This design was run with modified .lib files in place of the original ASAP7 PDK's. Gate delays, capacitances and power were changed (see the excerpt below), so these are not the results of the original ASAP7. The PDK's .lef, .gds and wire RC files are unchanged.

**config.mk**
```make
export PLATFORM = asap7
export DESIGN_NAME = seg_display_sched
export DESIGN_NICKNAME = d
export VERILOG_FILES = /design/src/rtl/seg_display_sched.sv
export SDC_FILE = /design/constraint.sdc
export NUM_CORES = 1
export LEC_CHECK = 0
export ABC_CLOCK_PERIOD_IN_PS = 226
export BC_NLDM_LIB_FILES = /design/modified/asap7sc7p5t_AO_RVT_FF_nldm_211120.lib /design/modified/asap7sc7p5t_INVBUF_RVT_FF_nldm_220122.lib /design/modified/asap7sc7p5t_OA_RVT_FF_nldm_211120.lib /design/modified/asap7sc7p5t_SIMPLE_RVT_FF_nldm_211120.lib /design/modified/asap7sc7p5t_SEQ_RVT_FF_nldm_220123.lib
export BUFFER_PORTS_ARGS = -buffer_cell BUFx2_ASAP7_75t_R
export CAP_MARGIN = 40
export CELL_PAD_IN_SITES_DETAIL_PLACEMENT = 0
export CELL_PAD_IN_SITES_GLOBAL_PLACEMENT = 1
export CORE_ASPECT_RATIO = 0.7
export CORE_UTILIZATION = 40
export CORNER = BC
export CTS_BUF_LIST = BUFx4_ASAP7_75t_R
export CTS_CLUSTER_SIZE = 24
export DETAILED_ROUTE_END_ITERATION = 7
export GPL_ROUTABILITY_DRIVEN = 0
export PLACE_DENSITY_LB_ADDON = 0.1
export SYNTH_ARGS = -nofsm -noshare
export SYNTH_HDL_FRONTEND = slang
export SYNTH_SLANG_ARGS = --single-unit
```
**constraint.sdc**
```tcl
# times in ps, capacitances in fF
create_clock -name clk -period 226 [get_ports clk]
set_clock_uncertainty 20 [all_clocks]
set_input_delay 22.6 -clock clk [delete_from_list [all_inputs] [get_ports clk]]
set_output_delay 22.6 -clock clk [all_outputs]
set_load 2 [all_outputs]
```
**src/rtl/seg_display_sched.sv**
```systemverilog
// Rotating 3-source scheduler for an 8-digit display: stores requester values and
// shows each loaded source for DWELL cycles. Optional clr[2:0] input via SEG_SCHED_CLEAR_EN.
module seg_display_sched #(
    parameter int unsigned DWELL = 32'd115_000_000,
    parameter int unsigned CW    = 32'd28
) (
    input  logic        clk,
    input  logic        rst_n,
    input  logic [2:0]  wr_en,
    input  logic [31:0] wr_data0,
    input  logic [31:0] wr_data1,
    input  logic [31:0] wr_data2,
    input  logic        pause,
`ifdef SEG_SCHED_CLEAR_EN
    input  logic [2:0]  clr,
`endif
    output logic [2:0]  wr_ack,
    output logic [31:0] disp_data,
    output logic [1:0]  disp_src,
    output logic        disp_valid,
    output logic        dwell_tick
);

    typedef enum logic [1:0] {ST_IDLE = 2'd0, ST_SHOW = 2'd1, ST_HOLD = 2'd2} state_t;

    localparam logic [CW-1:0] CNT_LAST = CW'(DWELL - 32'd1);
    localparam logic [CW-1:0] CNT_ONE  = CW'(1);

    state_t        state_r, state_nx;
    logic [31:0]   data_r [3];
    logic [31:0]   data_nx [3];
    logic [31:0]   wr_data_s [3];
    logic [2:0]    loaded_r, loaded_nx;
    logic [CW-1:0] cnt_r, cnt_nx;
    logic [1:0]    src_r, src_nx;
    logic          tick_nx;
    logic [2:0]    clr_s;
    logic          run_s;

`ifdef SEG_SCHED_CLEAR_EN
    assign clr_s = clr;
`else
    assign clr_s = 3'b000;
`endif

    assign wr_data_s[0] = wr_data0;
    assign wr_data_s[1] = wr_data1;
    assign wr_data_s[2] = wr_data2;
    assign run_s        = (state_r != ST_IDLE) && !pause;

    // Next loaded source after src in cyclic order 0->1->2->0; src itself if it is the only one.
    function automatic logic [1:0] next_loaded(input logic [1:0] src, input logic [2:0] mask);
        logic [1:0] idx;
        logic [1:0] res;
        logic       found;
        idx   = src;
        res   = src;
        found = 1'b0;
        for (int k = 0; k < 3; k++) begin
            idx = (idx == 2'd2) ? 2'd0 : idx + 2'd1;
            if (mask[idx] && !found) begin
                res   = idx;
                found = 1'b1;
            end else begin
                res   = res;
            end
        end
        return res;
    endfunction

    function automatic logic [1:0] lowest_set(input logic [2:0] v);
        return v[0] ? 2'd0 : (v[1] ? 2'd1 : 2'd2);
    endfunction

    // Next-state computation: storage, preemption, clear-advance and dwell rotation.
    always_comb begin
        loaded_nx = loaded_r;
        src_nx    = src_r;
        cnt_nx    = cnt_r;
        tick_nx   = 1'b0;
        state_nx  = state_r;
        for (int i = 0; i < 3; i++) begin
            data_nx[i] = data_r[i];
            if (wr_en[i]) begin
                data_nx[i]   = wr_data_s[i];
                loaded_nx[i] = 1'b1;
            end else if (clr_s[i]) begin
                data_nx[i]   = 32'h0;
                loaded_nx[i] = 1'b0;
            end else begin
                data_nx[i]   = data_r[i];
            end
        end
        // Preemption beats everything, including a rotation landing in the same cycle.
        if ((wr_en != 3'b000) && ((state_r == ST_IDLE) || run_s)) begin
            src_nx = lowest_set(wr_en);
            cnt_nx = '0;
        end else if ((state_r != ST_IDLE) && !loaded_nx[src_r]) begin
            src_nx = next_loaded(src_r, loaded_nx);
            cnt_nx = '0;
        end else if (run_s) begin
            if (cnt_r == CNT_LAST) begin
                cnt_nx  = '0;
                tick_nx = 1'b1;
                src_nx  = next_loaded(src_r, loaded_nx);
            end else begin
                cnt_nx  = cnt_r + CNT_ONE;
            end
        end else begin
            cnt_nx = cnt_r;
        end
        if (loaded_nx == 3'b000) begin
            state_nx = ST_IDLE;
            src_nx   = 2'd0;
            cnt_nx   = '0;
        end else if (pause) begin
            state_nx = ST_HOLD;
        end else begin
            state_nx = ST_SHOW;
        end
    end

    // State, storage and registered outputs.
    always_ff @(posedge clk or negedge rst_n) begin
        if (!rst_n) begin
            state_r    <= ST_IDLE;
            loaded_r   <= 3'b000;
            cnt_r      <= '0;
            src_r      <= 2'd0;
            wr_ack     <= 3'b000;
            dwell_tick <= 1'b0;
            disp_data  <= 32'h0;
            disp_valid <= 1'b0;
            for (int i = 0; i < 3; i++) begin
                data_r[i] <= 32'h0;
            end
        end else begin
            state_r    <= state_nx;
            loaded_r   <= loaded_nx;
            cnt_r      <= cnt_nx;
            src_r      <= src_nx;
            wr_ack     <= wr_en;
            dwell_tick <= tick_nx;
            disp_data  <= (state_nx == ST_IDLE) ? 32'h0 : data_nx[src_nx];
            disp_valid <= (loaded_nx != 3'b000);
            for (int i = 0; i < 3; i++) begin
                data_r[i] <= data_nx[i];
            end
        end
    end

    assign disp_src = src_r;

endmodule

```
**asap7_excerpts/config.mk**
```make
# Some lines of asap7/config.mk
# A value set with ?= is a default, which the design's own settings replace.
export DONT_USE_CELLS          = *x1p*_ASAP7* *xp*_ASAP7*
export DONT_USE_CELLS          += SDF* ICG*
export IO_PLACER_H             ?= M4
export IO_PLACER_V             ?= M5
export PLACE_DENSITY ?= 0.60
export MIN_ROUTING_LAYER       ?= M2
export MIN_CLK_ROUTING_LAYER   ?= M4
export MAX_ROUTING_LAYER       ?= M7
```
**asap7_excerpts/tech.lef**
```lef
# Some lines of asap7/lef/asap7_tech_1x_201209.lef
LAYER M2
  TYPE ROUTING ;
  DIRECTION HORIZONTAL ;
  WIDTH 0.018 ;
  PITCH 0.045 0.036 ;
END M2
LAYER M3
  TYPE ROUTING ;
  DIRECTION VERTICAL ;
  PITCH 0.036 ;
  WIDTH 0.018 ;
END M3
LAYER M4
  TYPE ROUTING ;
  DIRECTION HORIZONTAL ;
  PITCH 0.048 ;
  WIDTH 0.024 ;
END M4
LAYER M5
  TYPE ROUTING ;
  DIRECTION VERTICAL ;
  PITCH 0.048 ;
  WIDTH 0.024 ;
END M5
LAYER M6
  TYPE ROUTING ;
  DIRECTION HORIZONTAL ;
  PITCH 0.064 ;
  WIDTH 0.032 ;
END M6
LAYER M7
  TYPE ROUTING ;
  DIRECTION VERTICAL ;
  PITCH 0.064 ;
  WIDTH 0.032 ;
  TYPE ROUTING ;
  DIRECTION VERTICAL ;
END M7
# Some lines of asap7/lef/asap7sc7p5t_28_R_1x_220121a.lef
SITE asap7sc7p5t
  CLASS CORE ;
  SIZE 0.054 BY 0.270 ;
END asap7sc7p5t
```
**asap7_excerpts/setRC.tcl**
```tcl
# Some lines of asap7/setRC.tcl
# kohm/um and fF/um, for estimates until the routed wires are extracted.
set_layer_rc -layer M2 -resistance 4.62311E-02 -capacitance 1.84542E-01
set_layer_rc -layer M3 -resistance 3.63251E-02 -capacitance 1.53955E-01
set_layer_rc -layer M4 -resistance 2.03083E-02 -capacitance 1.89434E-01
set_layer_rc -layer M5 -resistance 1.93005E-02 -capacitance 1.71593E-01
set_layer_rc -layer M6 -resistance 1.18619E-02 -capacitance 1.76146E-01
set_layer_rc -layer M7 -resistance 1.25311E-02 -capacitance 1.47030E-01
set_wire_rc -signal -resistance 3.23151E-02 -capacitance 1.73323E-01
set_wire_rc -clock -resistance 5.13971E-02 -capacitance 1.44549E-01
```
**asap7_excerpts/modified/cells.lib**
```liberty
/* modified .lib: these are not the original PDK's values */
/* Excerpt of the modified library that the flow read. It holds, for a selection of cell families,
   the type with the most total area after synthesis (run 1). It also covers part of the worst setup
   path after layout (run 1). Delay tables are given for some arcs of that path, cut to the rows and
   columns near its slews and loads. Of an arc's conditions, only those that set its delay on the
   path are kept. The other tables are samples, cut to their first index points. All files have the
   units and conditions of the first. Other cells, attributes and tables are omitted. */
/* /design/modified/asap7sc7p5t_AO_RVT_FF_nldm_211120.lib (modified) */
library (asap7sc7p5t_AO_RVT_FF_nldm_211120) {
  delay_model : table_lookup;
  capacitive_load_unit (1,ff);
  leakage_power_unit : "1pW";
  time_unit : "1ps";
  voltage_unit : "1V";
  input_threshold_pct_fall : 50;
  input_threshold_pct_rise : 50;
  nom_voltage : 0.77;
  output_threshold_pct_fall : 50;
  output_threshold_pct_rise : 50;
  slew_lower_threshold_pct_fall : 10;
  slew_lower_threshold_pct_rise : 10;
  slew_upper_threshold_pct_fall : 90;
  slew_upper_threshold_pct_rise : 90;
  lu_table_template (delay_template_7x7_x1) {
    variable_1 : input_net_transition;
    variable_2 : total_output_net_capacitance;
  }
  cell (AO21x1_ASAP7_75t_R) {
    area : 0.08748;
    leakage_power () {
      value : 97.598;
    }
    pin (Y) {
      direction : output;
      function : "(A1 * A2) + (B)";
      max_capacitance : 46.08;
      timing () {
        related_pin : "A1";
        timing_sense : positive_unate;
        timing_type : combinational;
        cell_fall (delay_template_7x7_x1) {
          index_1 ("40, 80");
          index_2 ("0.72, 1.44, 2.88");
          values ( \
            "21.2359, 23.3285, 26.9591", \
            "26.8446, 29.0727, 32.6458" \
          );
        }
      }
    }
    pin (A1) {
      direction : input;
      capacitance : 0.465006;
    }
    pin (A2) {
      direction : input;
      capacitance : 0.47563;
    }
    pin (B) {
      direction : input;
      capacitance : 0.475847;
    }
  }
}
/* /design/modified/asap7sc7p5t_INVBUF_RVT_FF_nldm_220122.lib (modified) */
library (asap7sc7p5t_INVBUF_RVT_FF_nldm_211120) {
  lu_table_template (delay_template_7x7_x1) {
    variable_1 : input_net_transition;
    variable_2 : total_output_net_capacitance;
  }
  cell (BUFx2_ASAP7_75t_R) {
    area : 0.0729;
    leakage_power () {
      value : 124.379;
    }
    pin (Y) {
      direction : output;
      function : "A";
      max_capacitance : 92.16;
    }
    pin (A) {
      direction : input;
      capacitance : 0.617435;
    }
  }
  cell (BUFx3_ASAP7_75t_R) {
    area : 0.08748;
    pin (Y) {
      direction : output;
      function : "A";
      max_capacitance : 92.16;
      timing () {
        related_pin : "A";
        timing_sense : positive_unate;
        timing_type : combinational;
        cell_fall (delay_template_7x7_x1) {
          index_1 ("5, 10, 20");
          index_2 ("11.52, 23.04");
          values ( \
            "12.7799, 18.2256", \
            "13.746, 19.1999", \
            "15.605, 21.0546" \
          );
        }
      }
    }
    pin (A) {
      direction : input;
      capacitance : 0.742059;
    }
  }
  cell (INVx1_ASAP7_75t_R) {
    area : 0.04374;
    leakage_power () {
      value : 27.3976;
    }
    pin (Y) {
      direction : output;
      function : "!A";
      max_capacitance : 46.08;
      timing () {
        related_pin : "A";
        timing_sense : negative_unate;
        timing_type : combinational;
        cell_rise (delay_template_7x7_x1) {
          index_1 ("5, 10, 20");
          index_2 ("0.72, 1.44");
          values ( \
            "4.06697, 5.61338", \
            "5.22433, 6.9302", \
            "6.86221, 9.12813" \
          );
        }
      }
    }
    pin (A) {
      direction : input;
      capacitance : 0.485438;
    }
  }
}
/* /design/modified/asap7sc7p5t_OA_RVT_FF_nldm_211120.lib (modified) */
library (asap7sc7p5t_OA_RVT_FF_nldm_211120) {
  lu_table_template (delay_template_7x7_x1) {
    variable_1 : input_net_transition;
    variable_2 : total_output_net_capacitance;
  }
  power_lut_template (power_template_7x7_x1) {
    variable_1 : input_transition_time;
    variable_2 : total_output_net_capacitance;
  }
  cell (OA211x2_ASAP7_75t_R) {
    area : 0.11664;
    pin (Y) {
      direction : output;
      function : "(A1 * B * C) + (A2 * B * C)";
      max_capacitance : 92.16;
      timing () {
        related_pin : "B";
        timing_sense : positive_unate;
        timing_type : combinational;
        when : "(A1 * A2 * C)";
        cell_fall (delay_template_7x7_x1) {
          index_1 ("5, 10");
          index_2 ("1.44, 2.88");
          values ( \
            "18.9225, 21.0529", \
            "20.0943, 22.2223" \
          );
        }
      }
    }
    pin (A1) {
      direction : input;
      capacitance : 0.470814;
    }
    pin (A2) {
      direction : input;
      capacitance : 0.496265;
    }
    pin (B) {
      direction : input;
      capacitance : 0.380205;
    }
    pin (C) {
      direction : input;
      capacitance : 0.389117;
    }
  }
  cell (OA21x2_ASAP7_75t_R) {
    area : 0.10206;
    leakage_power () {
      value : 144.439;
    }
    pin (Y) {
      direction : output;
      function : "(A1 * B) + (A2 * B)";
      max_capacitance : 92.16;
      internal_power () {
        related_pin : "B";
        when : "(!A1 * A2)";
        rise_power (power_template_7x7_x1) {
          index_1 ("5, 10");
          index_2 ("1.44, 2.88");
          values ( \
            "0.194568, 0.203572", \
            "0.189281, 0.197688" \
          );
        }
      }
    }
    pin (A1) {
      direction : input;
      capacitance : 0.537971;
    }
    pin (A2) {
      direction : input;
      capacitance : 0.564186;
    }
    pin (B) {
      direction : input;
      capacitance : 0.553599;
    }
  }
}
/* /design/modified/asap7sc7p5t_SIMPLE_RVT_FF_nldm_211120.lib (modified) */
library (asap7sc7p5t_SIMPLE_RVT_FF_nldm_250407) {
  lu_table_template (delay_template_7x7) {
    variable_1 : input_net_transition;
    variable_2 : total_output_net_capacitance;
  }
  power_lut_template (power_template_7x7) {
    variable_1 : input_transition_time;
    variable_2 : total_output_net_capacitance;
  }
  cell (AND2x2_ASAP7_75t_R) {
    area : 0.08748;
    cell_leakage_power : 84.9922;
    leakage_power () {
      value : 84.9922;
    }
    pin (Y) {
      direction : output;
      function : "(A * B)";
      max_capacitance : 92.16;
    }
    pin (A) {
      direction : input;
      capacitance : 0.520285;
    }
    pin (B) {
      direction : input;
      capacitance : 0.53085;
    }
  }
  cell (AND4x1_ASAP7_75t_R) {
    area : 0.10206;
    pin (Y) {
      direction : output;
      function : "(A * B * C * D)";
      max_capacitance : 46.08;
      timing () {
        related_pin : "C";
        timing_sense : positive_unate;
        timing_type : combinational;
        cell_rise (delay_template_7x7) {
          index_1 ("20, 40");
          index_2 ("0.72, 1.44");
          values ( \
            "18.9673, 21.3007", \
            "20.7481, 23.1564" \
          );
        }
      }
    }
    pin (A) {
      direction : input;
      capacitance : 0.604983;
    }
    pin (B) {
      direction : input;
      capacitance : 0.56475;
    }
    pin (C) {
      direction : input;
      capacitance : 0.563142;
    }
    pin (D) {
      direction : input;
      capacitance : 0.579652;
    }
  }
  cell (NAND2x1_ASAP7_75t_R) {
    area : 0.08748;
    cell_leakage_power : 103.692;
    leakage_power () {
      value : 103.692;
    }
    pin (Y) {
      direction : output;
      function : "(!A) + (!B)";
      max_capacitance : 46.08;
      timing () {
        related_pin : "A";
        timing_sense : negative_unate;
        timing_type : combinational;
        cell_rise (delay_template_7x7) {
          index_1 ("5, 10, 20");
          index_2 ("0.72, 1.44, 2.88");
          values ( \
            "5.27336, 6.6349, 9.28152", \
            "6.38791, 7.75758, 10.4222", \
            "8.36012, 9.98981, 12.7595" \
          );
        }
      }
      internal_power () {
        related_pin : "B";
        rise_power (power_template_7x7) {
          index_1 ("5, 10");
          index_2 ("0.72, 1.44, 2.88");
          values ( \
            "0.292661, 0.319973, 0.344963", \
            "0.266924, 0.29062, 0.318182" \
          );
        }
      }
    }
    pin (A) {
      direction : input;
      capacitance : 1.00345;
    }
    pin (B) {
      direction : input;
      capacitance : 1.00491;
    }
  }
  cell (NOR2x1_ASAP7_75t_R) {
    area : 0.08748;
    cell_leakage_power : 37.157;
    leakage_power () {
      value : 37.157;
    }
    pin (Y) {
      direction : output;
      function : "(!A * !B)";
      max_capacitance : 46.08;
    }
    pin (A) {
      direction : input;
      capacitance : 1.11123;
    }
    pin (B) {
      direction : input;
      capacitance : 1.12627;
    }
  }
  cell (NOR2x2_ASAP7_75t_R) {
    area : 0.1458;
    pin (Y) {
      direction : output;
      function : "(!A * !B)";
      max_capacitance : 92.16;
      timing () {
        related_pin : "A";
        timing_sense : negative_unate;
        timing_type : combinational;
        cell_fall (delay_template_7x7) {
          index_1 ("5, 10, 20");
          index_2 ("1.44, 2.88");
          values ( \
            "5.68476, 7.16033", \
            "6.92626, 8.41689", \
            "8.78679, 10.6764" \
          );
        }
      }
    }
    pin (A) {
      direction : input;
      capacitance : 2.15048;
    }
    pin (B) {
      direction : input;
      capacitance : 2.27111;
    }
  }
  cell (OR3x1_ASAP7_75t_R) {
    area : 0.08748;
    cell_leakage_power : 61.8857;
    leakage_power () {
      value : 61.8857;
    }
    pin (Y) {
      direction : output;
      function : "(A) + (B) + (C)";
      max_capacitance : 46.08;
      timing () {
        related_pin : "A";
        timing_sense : positive_unate;
        timing_type : combinational;
        cell_rise (delay_template_7x7) {
          index_1 ("5, 10, 20");
          index_2 ("0.72, 1.44");
          values ( \
            "6.49059, 7.84297", \
            "7.40493, 8.75901", \
            "8.65384, 10.0274" \
          );
        }
      }
    }
    pin (A) {
      direction : input;
      capacitance : 0.542567;
    }
    pin (B) {
      direction : input;
      capacitance : 0.508945;
    }
    pin (C) {
      direction : input;
      capacitance : 0.536402;
    }
  }
  cell (TIEHIx1_ASAP7_75t_R) {
    area : 0.04374;
    cell_leakage_power : 1.32321;
    leakage_power () {
      value : 1.32321;
    }
    pin (H) {
      direction : output;
      function : "1";
    }
  }
  cell (XOR2x2_ASAP7_75t_R) {
    area : 0.16038;
    cell_leakage_power : 283.896;
    leakage_power () {
      value : 283.896;
    }
    pin (Y) {
      direction : output;
      function : "(A * !B) + (!A * B)";
      max_capacitance : 92.16;
      timing () {
        related_pin : "A";
        timing_sense : non_unate;
        timing_type : combinational;
        cell_rise (delay_template_7x7) {
          index_1 ("5, 10");
          index_2 ("1.44, 2.88, 5.76");
          values ( \
            "14.3172, 15.9196, 18.6473", \
            "15.2267, 16.8316, 19.5587" \
          );
        }
      }
    }
    pin (A) {
      direction : input;
      capacitance : 1.00578;
    }
    pin (B) {
      direction : input;
      capacitance : 1.09256;
    }
  }
}
/* /design/modified/asap7sc7p5t_SEQ_RVT_FF_nldm_220123.lib (modified) */
library (asap7sc7p5t_SEQ_RVT_FF_nldm_220123) {
  lu_table_template (delay_template_7x7) {
    variable_1 : input_net_transition;
    variable_2 : total_output_net_capacitance;
  }
  power_lut_template (passive_power_template_7x1) {
    variable_1 : input_transition_time;
  }
  cell (DFFASRHQNx1_ASAP7_75t_R) {
    area : 0.37908;
    leakage_power () {
      value : 339.394;
    }
    pin (QN) {
      direction : output;
      function : "IQN";
      max_capacitance : 46.08;
      timing () {
        related_pin : "CLK";
        timing_sense : non_unate;
        timing_type : rising_edge;
        cell_rise (delay_template_7x7) {
          index_1 ("10, 20, 40");
          index_2 ("2.88, 5.76");
          values ( \
            "29.1784, 35.0807", \
            "30.8301, 36.7343", \
            "33.2263, 39.1301" \
          );
        }
      }
    }
    pin (CLK) {
      direction : input;
      capacitance : 0.362269;
      internal_power () {
        when : "(!D * !RESETN * !SETN * !QN)";
        rise_power (passive_power_template_7x1) {
          index_1 ("5, 10, 20");
          values ( \
            "0.351225, 0.346143, 0.341221" \
          );
        }
      }
    }
    pin (D) {
      direction : input;
      capacitance : 0.448869;
    }
    pin (RESETN) {
      direction : input;
      capacitance : 0.578094;
    }
    pin (SETN) {
      direction : input;
      capacitance : 0.838411;
    }
    ff (IQN,IQNN) {
      clear : "!SETN";
      clocked_on : "CLK";
      next_state : "!D";
      preset : "!RESETN";
    }
  }
}
```
# results with the modified .lib
== After elaboration in Yosys (flattened, before gate mapping) ==
Index checks and enable logic that the tools add are counted.

* $add $sub $neg: 4
* $lt $le $gt $ge: 5
* Eq/ne operators: 4
* Muxes and demuxes: 59
* Bitwise logic cells: 1
* Reduce and logical (&&, ||, !) cells: 21

{| class="wikitable"
|+ Operator list
! operator !! number
|-
| two-way mux 32 bit || 6
|-
| two-way mux 28 bit || 5
|-
| binary-select mux 32 bit (select 2 bit) || 1
|-
| two-way mux 2 bit || 17
|-
| adder 28 x 1 -> 28 bit, second input constant || 1
|-
| equality test 28 x 27 -> 1 bit, second input constant || 1
|-
| two-way mux 1 bit || 26
|-
| < comparator 2 x 3 -> 1 bit, second input constant || 4
|-
| binary-select mux 1 bit (select 2 bit) || 4
|-
| logical AND 1 bit || 7
|-
| adder 2 x 1 -> 2 bit, second input constant || 3
|-
| equality test 2 bit, second input constant || 3
|-
| logical NOT 1 bit || 6
|-
| nonzero test 3 bit || 2
|-
| logical NOT 2 bit || 2
|-
| nonzero test 4 bit || 1
|-
| greater-or-equal comparator 3 bit, second input constant || 1
|-
| logical NOT 3 bit || 1
|-
| inverter 2 -> 3 bit || 1
|-
| nonzero test 2 bit || 1
|-
| logical OR 1 bit || 1
|}

* Bits in registers: 168
* Bits of input ports: 102
* Output and inout port bits: 39
* Logic and storage cells: 105

== Longest topological paths before layout ==
Gate-level depths: netlist (run 1).

* Word-level depth: 29
* Mapped depth: 10
* Gate-level depth less buffers: 8

== Worst setup path after synthesis (run 1) ==
No wires, ideal clock.

* Kind: reg2reg
* Start: reg cnt_r[0]
* End: reg disp_data[23]
* Setup time: 2.6 ps
* Arrival: 175.3 ps
* Data required time: 203.4 ps
* Path slack: 28.1 ps
* Stages on the path, launching flop included: 11
* Buffers on the path: 2
* Clock period less this slack: 197.9 ps
* Cell sequence: DFFASRHQNx1 OR4x1 OR5x1 NOR2x1 AO211x2 OA211x2 NOR2x2 BUFx6f AO21x1 OA211x2 BUFx6f

* Cells in the longest elaborated chain, start to end: 11

{| class="wikitable"
|+ RTL lines
! element !! RTL line !! source
|-
| from (decl) || 34 || <nowiki>logic [CW-1:0] cnt_r, cnt_nx;</nowiki>
|-
| from (signal assigned) || 140 || <nowiki>cnt_r <= cnt_nx;</nowiki>
|-
| equality test 28 x 27 -> 1 bit || 102 || <nowiki>if (cnt_r == CNT_LAST) begin</nowiki>
|-
| two-way mux 2 bit || 102 ||
|-
| two-way mux 2 bit || 101 || <nowiki>end else if (run_s) begin</nowiki>
|-
| two-way mux 2 bit || 98 || <nowiki>end else if ((state_r != ST_IDLE) && !loaded_nx[src_r]) begin</nowiki>
|-
| two-way mux 2 bit || 95 || <nowiki>if ((wr_en != 3'b000) && ((state_r == ST_IDLE) || run_s)) begin</nowiki>
|-
| two-way mux 2 bit || 112 || <nowiki>if (loaded_nx == 3'b000) begin</nowiki>
|-
| inverter 2 -> 3 bit (not written as such) || 144 || <nowiki>disp_data <= (state_nx == ST_IDLE) ? 32'h0 : data_nx[src_nx];</nowiki>
|-
| binary-select mux 32 bit (select 2 bit) || 144 ||
|-
| two-way mux 32 bit (not written as such) (2 in series) || 144 ||
|-
| two-way mux 32 bit || 144 ||
|-
| to (signal assigned) || 144 ||
|-
| to (decl) || 18 || <nowiki>output logic [31:0] disp_data,</nowiki>
|}

No other way between the ends. The select of a mux whose other input is x is not followed.
A chain may end at the register's enable or synchronous reset.

== Worst setup path in the final report (run 1) ==
* Start: reg cnt_r[12]
* End: reg disp_data[13]

The elaborated chain is that of the path after synthesis.

== Use of the excerpt's cells after synthesis (run 1) ==
{| class="wikitable"
|+ Cells by type
! library cell !! number !! area (µm²)
|-
| DFFASRHQNx1 || 168 || 63.685
|-
| NAND2x1 || 117 || 10.235
|-
| OA21x2 || 96 || 9.798
|-
| AO21x1 || 66 || 5.774
|-
| OA211x2 || 35 || 4.082
|-
| AND2x2 || 45 || 3.937
|-
| BUFx2 || 44 || 3.208
|-
| INVx1 || 54 || 2.362
|-
| BUFx3 || 25 || 2.187
|-
| OR3x1 || 17 || 1.487
|-
| XOR2x2 || 4 || 0.642
|-
| AND4x1 || 6 || 0.612
|-
| NOR2x1 || 6 || 0.525
|-
| NOR2x2 || 1 || 0.146
|-
| TIEHIx1 || 1 || 0.044
|-
| other types (17) || 88 || 9.944
|-
| all cells || 773 || 118.667
|}

== Worst setup path after layout (run 1), arc by arc ==
Loads are pin plus wire capacitance. Wire resistance can move a delay away from a plain table lookup.

* Kind: reg2reg
* Clock arrival at the launching flip-flop: 33.5 ps

{| class="wikitable"
|+ Arc by arc
! library cell !! pins !! edges !! wire delay to the input (ps) !! slew at the input (ps) !! load capacitance (fF) !! cell delay (ps)
|-
| DFFASRHQNx1 || CLK to QN || rise to rise || 0.0 || 13.3 || 4.57 || 32.8
|-
| AND4x1 || C to Y || rise to rise || 0.7 || 24.0 || 0.72 || 19.3
|-
| AND3x1 || C to Y || rise to rise || 0.1 || 8.4 || 0.75 || 14.3
|-
| AND3x1 || A to Y || rise to rise || 0.1 || 7.5 || 2.16 || 17.2
|-
| AO211x2 || A2 to Y || rise to rise || 0.4 || 14.4 || 0.44 || 18.7
|-
| OA211x2 || B to Y || rise to rise || 0.0 || 6.2 || 3.27 || 17.5
|-
| NOR2x2 || A to Y || rise to fall || 0.2 || 11.9 || 1.57 || 7.4
|-
| BUFx3 || A to Y || fall to fall || 0.1 || 8.2 || 20.94 || 11.7
|-
| AO21x1 || A1 to Y || fall to fall || 12.0 || 43.2 || 0.50 || 21.0
|-
| OA211x2 || B to Y || fall to fall || 0.0 || 6.5 || 0.50 || 17.9
|}

* Arrival: 225.2 ps
* Data required time: 234.5 ps
* Path slack: 9.3 ps

# results with the modified .lib
==> results of run 1 <==
critical path: stages, from the launching register on:
cell	delay, ps
DFFASRHQNx1	33
AND4x1	19
AND3x1	14
AND3x1	17
AO211x2	19
OA211x2	17
NOR2x2	7
BUFx3	12
AO21x1	21
OA211x2	18
where the power goes:
group	leakage [nW]	switching (mW)	internal [mW]
Clock	2.61	0.330	0.159
Combinational	75.9	0.463	0.501
Sequential	35.3	0.0565	1.19
Total	114	0.849	1.85
final timing paths:
check,from,endpoint,slack (ps),depth (start not counted)
hold reg to reg,loaded_r[1]$_DFF_PN0_,loaded_r[1]$_DFF_PN0_,7,1
setup / recovery,cnt_r[12]$_DFFE_PN0P_,disp_data[13]$_DFF_PN0_,9,9
max in group asynchronous,rst_n,data_r[42]$_DFF_PN0_,131,7
hold / removal,rst_n,data_r[94]$_DFF_PN0_,-0.5,5
setup reg to reg,cnt_r[12]$_DFFE_PN0P_,disp_data[13]$_DFF_PN0_,9,9
min in group clk,wr_data0[30],data_r[94]$_DFF_PN0_,2,5
layer usage:
metal,wire length [um],GRT usage,vias up
M3,1330,0.172,494
M4,233,0.0243,110
M7,0,0,-
M6,0,0,0
M2,1170,0.223,5298
M1,-,-,3708
M5,90,0.0213,0
stage by stage:
stage / hold slack [ps] / area (um2) / setup WS (ps) / power (mW)
final: -0.524 / 166 / 9.28 / 2.70
after global routing: 0.0648 / 166 / 1.01 / 2.80
after CTS: -20.6 / 155 / 15.5 / 2.66
after detailed placement: 5.13 / 135 / 15.6 / 2.10
after global placement: 5.06 / 134 / 15.8 / 2.09
after floorplan: -7.71 / 126 / 28.1 / 2.00
sequential cells by signal (all words and copies together) (netlist names):
register    cells
state_r         2
dwell_tick      1
disp_src        2
disp_valid      1
cnt_r          28
wr_ack          3
data_r         96
loaded_r        3
disp_data      32
logic make-up (layout without fill, tap and decap cells):
kind of cell / count (synthesis) / after routing
AOI/OAI and AO/OA: 219 / 219
xor gates and xnor gates: 6 / 6
buffers and inverters: 135 / 640
DFF: 168 / 168
other: 1 / 168
and+or+nand+nor: 244 / 244
area by class of cell:
type | instances | area, um2
Fill cell | 1654 | 127
Tie cell | 168 | 7.35
Inverter | 56 | 2.48
Multi-Input combinational cell | 469 | 45.6
Tap cell | 106 | 3.09
Clock inverter | 13 | 1.17
Clock buffer | 19 | 1.94
Sequential cell | 168 | 63.7
Timing Repair Buffer | 552 | 41.1
synthesized netlist by cell type (all sizes together) (2+ instances only):
cell type | n | area share
OAI21 | 8 | 0.0079
NOR2 | 7 | 0.0057
BUF | 79 | 0.058
OR2 | 9 | 0.0066
OR5 | 6 | 0.0059
OR4 | 12 | 0.010
AOI21 | 4 | 0.0039
INV | 56 | 0.021
AND2 | 45 | 0.033
OR3 | 17 | 0.013
AO21 | 67 | 0.050
NAND2 | 117 | 0.086
AND3 | 24 | 0.018
OA211 | 35 | 0.034
XOR2 | 4 | 0.0054
AO221 | 2 | 0.0025
AND4 | 7 | 0.0061
OA21 | 96 | 0.083
XNOR2 | 2 | 0.0027
DFFASRHQN | 168 | 0.54
AO211 | 3 | 0.0059
timing repair:
item,CTS,global route
setup buffers,0,0
hold endpoints to repair,272,93
hold buffers,233,158
==> out/qor.yml, run 1 <==
ant_nets: 0
layout.nets: 1534
final_common_cell: "BUFx2"
setup_viol: 0
root_buffer: "BUFx4"
p_leak_nw: 114
track_usage: 0.0895
final_max_slew_viol_count: 0
synth_compound_area_frac: 0.192
hp-class: "input pin to asynchronous set/reset pin"
wire_per_inst_um: 1.82
grt_overflow_total: 0
fp.dieW_um: 22.6
cts-htree-levels: 4
via_per_inst: 6.20
cts_tree: "built"
die_y_um: 16.4
drc: 0
io_buffers: 140
synth_fa_ha_area_frac: 0
synth-seq-cells: 168
drive_above_1_share: 0.540
first_pass_iters: 4
syn_area_um2: 119
synthToLayoutAreaGrowth_pct: 40.2
ioPinCount: 141
endpoint_kind: "register"
layout.cells.most_common_list: "BUFx2, DFFASRHQNx1, TIEHIx1"
synth_cell_type_count: 32
hold_ws_ps: -0.524
maxCapViolations: 0
cts_made_buffers: 17
power_density_nw_per_um2: 16200
routed_wl_um: 2830
postSynthAreaPerCell_um2: 0.154
synth_xor_area_frac: 0.00811
dpl.hpwl_um: 1730
core_area_um2: 294
start_util: 0.404
crit_arrival_ps: 225
vdd_ir_drop_max_uv: 5240
vias: 9610
grt_pass1_wl_um: 4220
synth_comb_area_leader: "compound AO/OA/AOI/OAI gates"
drtIter0Drc: 241
grt_pass1_vias: 8461
cts.sinks: 168
synth-seq-area-share: 0.537
insertion_delay_ps: 34
fin_cells: 1551
postCtsResizedCells: 0
grt_start_max_net_pins: 65
rsz0062_at_grt: "no"
final_hold_viol_count: 1
violations: "negative hold slack"
ys_warn_count: 1
post-route-period-util: 0.959
dpl.cell_count: 1128
status: "finished, violations left"
row_count: 53
worstPathRequired_ps: 234
ys.flop_type: "DFFASRHQNx1"
max_freq_mhz: 4610
cts.path.max_buffers: 2
critPathLaunchType: "register"
final.min_clock_period_ps: 217
n_antenna_cell: 0
finalSetupTns_ps: 0
clk_pin_slew_worst_paths_ps: 13
crit_fanout: 32
syn_inst: 773
max_slew_margin: 0.630
dieArea_um2: 371
async_flop_share: 1.00
fin_util: 0.567
crit_type: "register to register"
worst_slew_pin_slew_ps: 119
synthSimpleGateAreaFrac: 0.184
Power figures use the tool's default switching activity.
==> run 2, diff against run 1 <==
--- a/config.mk
+++ b/config.mk
@@ -18,7 +18,8 @@
 export CTS_CLUSTER_SIZE = 24
 export DETAILED_ROUTE_END_ITERATION = 7
 export GPL_ROUTABILITY_DRIVEN = 0
-export PLACE_DENSITY_LB_ADDON = 0.1
+export PLACE_DENSITY = 0.81
+export SKIP_LAST_GASP = 1
 export SYNTH_ARGS = -nofsm -noshare
 export SYNTH_HDL_FRONTEND = slang
 export SYNTH_SLANG_ARGS = --single-unit
# results with the modified .lib
==> out/qor.yml, run 2 (synthesis results as in run 1) <==
status: "finished, violations left"
violations: "negative hold slack"
post-route-period-util: 0.935
track_usage: 0.0902
final_hold_viol_count: 1
root_buffer: "BUFx4"
p_leak_nw: 114
cpMaxStageDelayCell: "DFFASRHQNx1"
m4WireLength_um: 278
grt_pass1_vias: 8617
first_pass_iters: 4
start_util: 0.404
startpoint: "disp_src[1]$_DFF_PN0_"
n_antenna_cell: 0
final_max_slew_viol_count: 0
route.layer.m2.wl_um: 1140
layout.nets: 1536
max_slew_margin: 0.428
io_buffers: 140
crit_fanout: 22
routed_wl_um: 2880
postCtsResizedCells: 0
worstPathCellList: "INVx2 > AO211x2 > AND4x1 > AO211x2 > OA211x2 > NOR2x2 > BUFx3 > AO21x1 > OA211x2"
place_ws_ps: 16.7
grt_pass1_wl_um: 4250
maxCapViolations: 0
insertion_delay_ps: 33
final_common_cell: "BUFx2"
wire_per_inst_um: 1.85
worstPathRequired_ps: 235
fp.dieW_um: 22.6
cts_made_buffers: 17
hold_ws_ps: -0.205
crit_type: "register to register"
rsz0062_at_grt: "no"
hp-class: "input pin to asynchronous set/reset pin"
max_stage_delay_ps: 34
wl_m3_um: 1380
cts.path.max_buffers: 2
drc: 0
reg2reg_from: "disp_src[1]$_DFF_PN0_"
ioPinCount: 141
layout.cells.most_common_list: "BUFx2, DFFASRHQNx1, TIEHIx1"
drive_above_1_share: 0.541
endpoint_kind: "register"
grt_start_max_net_pins: 66
drtIter0Drc: 175
total_power_mw: 2.71
ant_nets: 0
cts-htree-levels: 4
clk_pin_slew_worst_paths_ps: 10
die_y_um: 16.4
final.min_clock_period_ps: 211
top_register: "data_r"
power_density_nw_per_um2: 16300
max_freq_mhz: 4730
vias: 9677
row_count: 53
cts.sinks: 168
reg.largest.list: "data_r (96), disp_data (32), cnt_r (28)"
dieArea_um2: 371
dpl.hpwl_um: 1760
fin_util: 0.566
vdd_ir_drop_max_uv: 4670
core_area_um2: 294
cts_tree: "built"
fill_cells: 1485
setup_viol: 0
via_per_inst: 6.24
worst_slew_pin_slew_ps: 183
largest_reg_flops: 96
grt_overflow_total: 0
synthToLayoutAreaGrowth_pct: 40.2
fin_ws_ps: 14.8
finalSetupTns_ps: 0
critPathLaunchType: "register"
crit_arrival_ps: 221
==> run 2: worst max-delay path: cells and delay by family (launching register included) <==
kind / cells / cell delay (ps)
AO/OA/AOI/OAI: 5 / 89
flip-flops: 1 / 34
AND/OR/NAND/NOR: 2 / 29
buffers and inverters: 2 / 24
==> run 2: worst paths after layout <==
| path | endpoint | slack, ps | cells past startpoint |
|---|---|---|---|
| hold reg to reg | loaded_r[0]$_DFF_PN0_ | 7 | 1 |
| max in group asynchronous | data_r[36]$_DFF_PN0_ | 151 | 5 |
| setup / recovery | disp_data[27]$_DFF_PN0_ | 15 | 9 |
| min in group clk | data_r[62]$_DFF_PN0_ | 2 | 5 |
| setup reg to reg | disp_data[27]$_DFF_PN0_ | 15 | 9 |
| hold / removal | data_r[32]$_DFF_PN0_ | -0.2 | 5 |
==> run 2: per-layer routing <==
layer,global-route usage,share of wire
M2,0.223,0.40
M5,0.0185,0.027
M7,0,0
M4,0.0275,0.097
M6,0,0
M3,0.174,0.48
==> run 2: per-stage QoR <==
step | instances | instance area [um2] | hold slack [ps]
finish | 1552 | 166 | -0.205
global route | 1552 | 166 | 0.325
CTS | 1394 | 155 | -20.3
detailed placement | 1128 | 135 | 5.51
global placement | 1128 | 135 | 5.49
floorplan | 940 | 126 | -7.71
==> run 2: report_power, final <==
| group | internal, mW | switching [mW] | total (mW) |
|---|---|---|---|
| registers | 1.19 | 0.0603 | 1.25 |
| logic | 0.501 | 0.466 | 0.967 |
| clock network | 0.179 | 0.316 | 0.495 |
==> run 2: area by class of cell <==
class | count | area [um2] | share of cell area
inverter | 56 | 2.48 | 0.0149
tie | 168 | 7.35 | 0.0442
tap | 106 | 3.09 | 0.0186
timing repair buffer | 554 | 41.0 | 0.247
sequential | 168 | 63.7 | 0.383
multi-input combinational | 469 | 45.6 | 0.274
clock inverter | 8 | 0.744 | 0.00447
clock buffer | 23 | 2.35 | 0.0141
==> run 2: timing repair <==
| item | CTS | global route |
|---|---|---|
| hold endpoints to repair | 174 | 100 |
| setup buffers | 0 | 0 |
| endpoints found under the setup margin | 0 | 0 |
| hold buffers | 235 | 158 |
==> run 3, diff against run 2 <==
--- a/config.mk
+++ b/config.mk
@@ -5,7 +5,7 @@
 export SDC_FILE = /design/constraint.sdc
 export NUM_CORES = 1
 export LEC_CHECK = 0
-export ABC_CLOCK_PERIOD_IN_PS = 226
+export ABC_CLOCK_PERIOD_IN_PS = 270
 export BC_NLDM_LIB_FILES = /design/modified/asap7sc7p5t_AO_RVT_FF_nldm_211120.lib /design/modified/asap7sc7p5t_INVBUF_RVT_FF_nldm_220122.lib /design/modified/asap7sc7p5t_OA_RVT_FF_nldm_211120.lib /design/modified/asap7sc7p5t_SIMPLE_RVT_FF_nldm_211120.lib /design/modified/asap7sc7p5t_SEQ_RVT_FF_nldm_220123.lib
 export BUFFER_PORTS_ARGS = -buffer_cell BUFx2_ASAP7_75t_R
 export CAP_MARGIN = 40
==> constraint.sdc (replaced) <==
# times in ps, capacitances in fF
create_clock -name clk -period 270 [get_ports clk]
set_clock_uncertainty 20 [all_clocks]
set_input_delay 27 -clock clk [delete_from_list [all_inputs] [get_ports clk]]
set_output_delay 27 -clock clk [all_outputs]
set_load 2 [all_outputs]
# results with the modified .lib
==> out/qor.yml, run 3 (synthesis results as in run 1) <==
status: "finished, final reports clean"
via_per_inst: 6.36
final_common_cell: "BUFx2"
hp-class: "input pin to asynchronous set/reset pin"
grt_start_max_net_pins: 66
insertion_delay_ps: 33
drive_above_1_share: 0.510
cts_made_buffers: 17
vias: 9295
max_slew_margin: 0.381
grtUsagem3: 0.170
post-route-period-util: 0.840
die_y_um: 16.4
synthToLayoutAreaGrowth_pct: 34.5
maxCapViolations: 0
cpMaxStageDelayCell: "AO211x2"
vdd_ir_drop_max_uv: 4290
wl_m3_um: 1250
top_register: "data_r"
reg.largest.list: "data_r (96), disp_data (32), cnt_r (28)"
path_buf_inv: 7
cts_tree: "built"
rsz0062_at_grt: "no"
cp_common_cell: "BUFx2"
start_util: 0.404
grt_overflow_total: 0
grt_pass1_vias: 8540
first_pass_iters: 4
final.min_clock_period_ps: 227
placed_area_um2: 134
core_area_um2: 294
cts.sinks: 168
largest_reg_flops: 96
setup_viol: 0
layout.nets: 1444
fp.dieW_um: 22.6
io_buffers: 140
worst_slew_pin_slew_ps: 198
ant_nets: 0
track_usage: 0.0892
max_freq_mhz: 4410
cpLargestDelayFamily: "compound AO/OA/AOI/OAI gates"
wire_per_inst_um: 1.85
dpl.cell_count: 1124
endpoint_kind: "register"
routed_wl_um: 2710
cts_setup_buffers: 0
drc: 0
fin_util: 0.544
layout.cells.most_common_list: "BUFx2, DFFASRHQNx1, TIEHIx1"
grt_pass1_wl_um: 4240
p_leak_nw: 108
use_m4: 0.0255
dpl.hpwl_um: 1710
row_count: 53
final_hold_viol_count: 0
route.layer.m2.wl_um: 1100
crit_arrival_ps: 236
dieArea_um2: 371
critPathLaunchType: "input pin"
crit_type: "input pin to register"
grt_busiest_layer: "M2"
max_stage_delay_ps: 21
drtIter0Drc: 269
reg2reg_from: "cnt_r[2]$_DFFE_PN0P_"
final_area_um2: 160
cts.path.max_buffers: 2
m4WireLength_um: 276
startpoint: "wr_en[1]"
crit_fanout: 25
m2_usage: 0.223
cts-htree-levels: 4
fin_cells: 1461
worstPathCellList: "BUFx2 > BUFx2 > BUFx2 > BUFx2 > BUFx2 > INVx1 > AO211x2 > AND4x1 > AO211x2 > OA211x2 > NOR2x2 > BUFx3 > AO21x1 > OA211x2"
worstPathRequired_ps: 279
finalSetupTns_ps: 0
clk_pin_slew_worst_paths_ps: 11
n_antenna_cell: 0
ioPinCount: 141
power_density_nw_per_um2: 14000
root_buffer: "BUFx4"
final_max_slew_viol_count: 0
==> run 3: worst reg2reg max path: stages (launching register included) <==
cell and delay [ps]:
DFFASRHQNx1 34, OR4x1 18, OR5x1 23, NOR2x1 9, AO211x2 20, OA211x2 18, NOR2x2 19, BUFx3 17
AO21x1 29, OA211x2 18
==> run 3: layer usage <==
layer / vias up / share of wire
M1: 3528 / -
M2: 5098 / 0.41
M3: 575 / 0.46
M4: 94 / 0.10
M5: 0 / 0.028
M6: 0 / 0
M7: - / 0
==> run 3: cell type report <==
cell class | instances | area [um2]
Tie cell | 168 | 7.35
Clock buffer | 20 | 2.04
Sequential cell | 168 | 63.7
Clock inverter | 12 | 1.12
Inverter | 56 | 2.48
Timing Repair Buffer | 462 | 34.3
Tap cell | 106 | 3.09
Multi-Input combinational cell | 469 | 45.6
Fill cell | 1550 | 134
==> run 3: repair_timing <==
action	CTS	global route
hold buffers	234	71
hold endpoints to repair	121	43
resized for setup	0	0
==> run 3: path summary, 6_finish.rpt <==
path	slack, ps	endpoint	cells after the start
min	0.4	disp_src[0]$_DFF_PN0_	3
max in group asynchronous	175	disp_data[19]$_DFF_PN0_	4
max	43	disp_data[2]$_DFF_PN0_	14
min in group clk	4	state_r[0]$_DFF_PN0_	5
min reg2reg	6	loaded_r[1]$_DFF_PN0_	1
max reg2reg	45	disp_data[2]$_DFF_PN0_	9
==> run 3: where the power goes <==
part / internal, mW / leakage [nW] / total (mW) / switching, mW
Clock: 0.138 / 2.71 / 0.412 / 0.273
Combinational: 0.400 / 69.7 / 0.778 / 0.378
Sequential: 0.996 / 35.3 / 1.05 / 0.0496
==> run 3: per-stage QoR <==
step	worst slack [ps]	total power [mW]	hold slack (ps)
floorplan	72.1	1.67	-3.31
global placement	46.8	1.74	6.10
detailed placement	45.3	1.74	5.69
CTS	51.2	2.22	-16.1
global route	40.5	2.31	0.242
finish	43.3	2.24	0.397
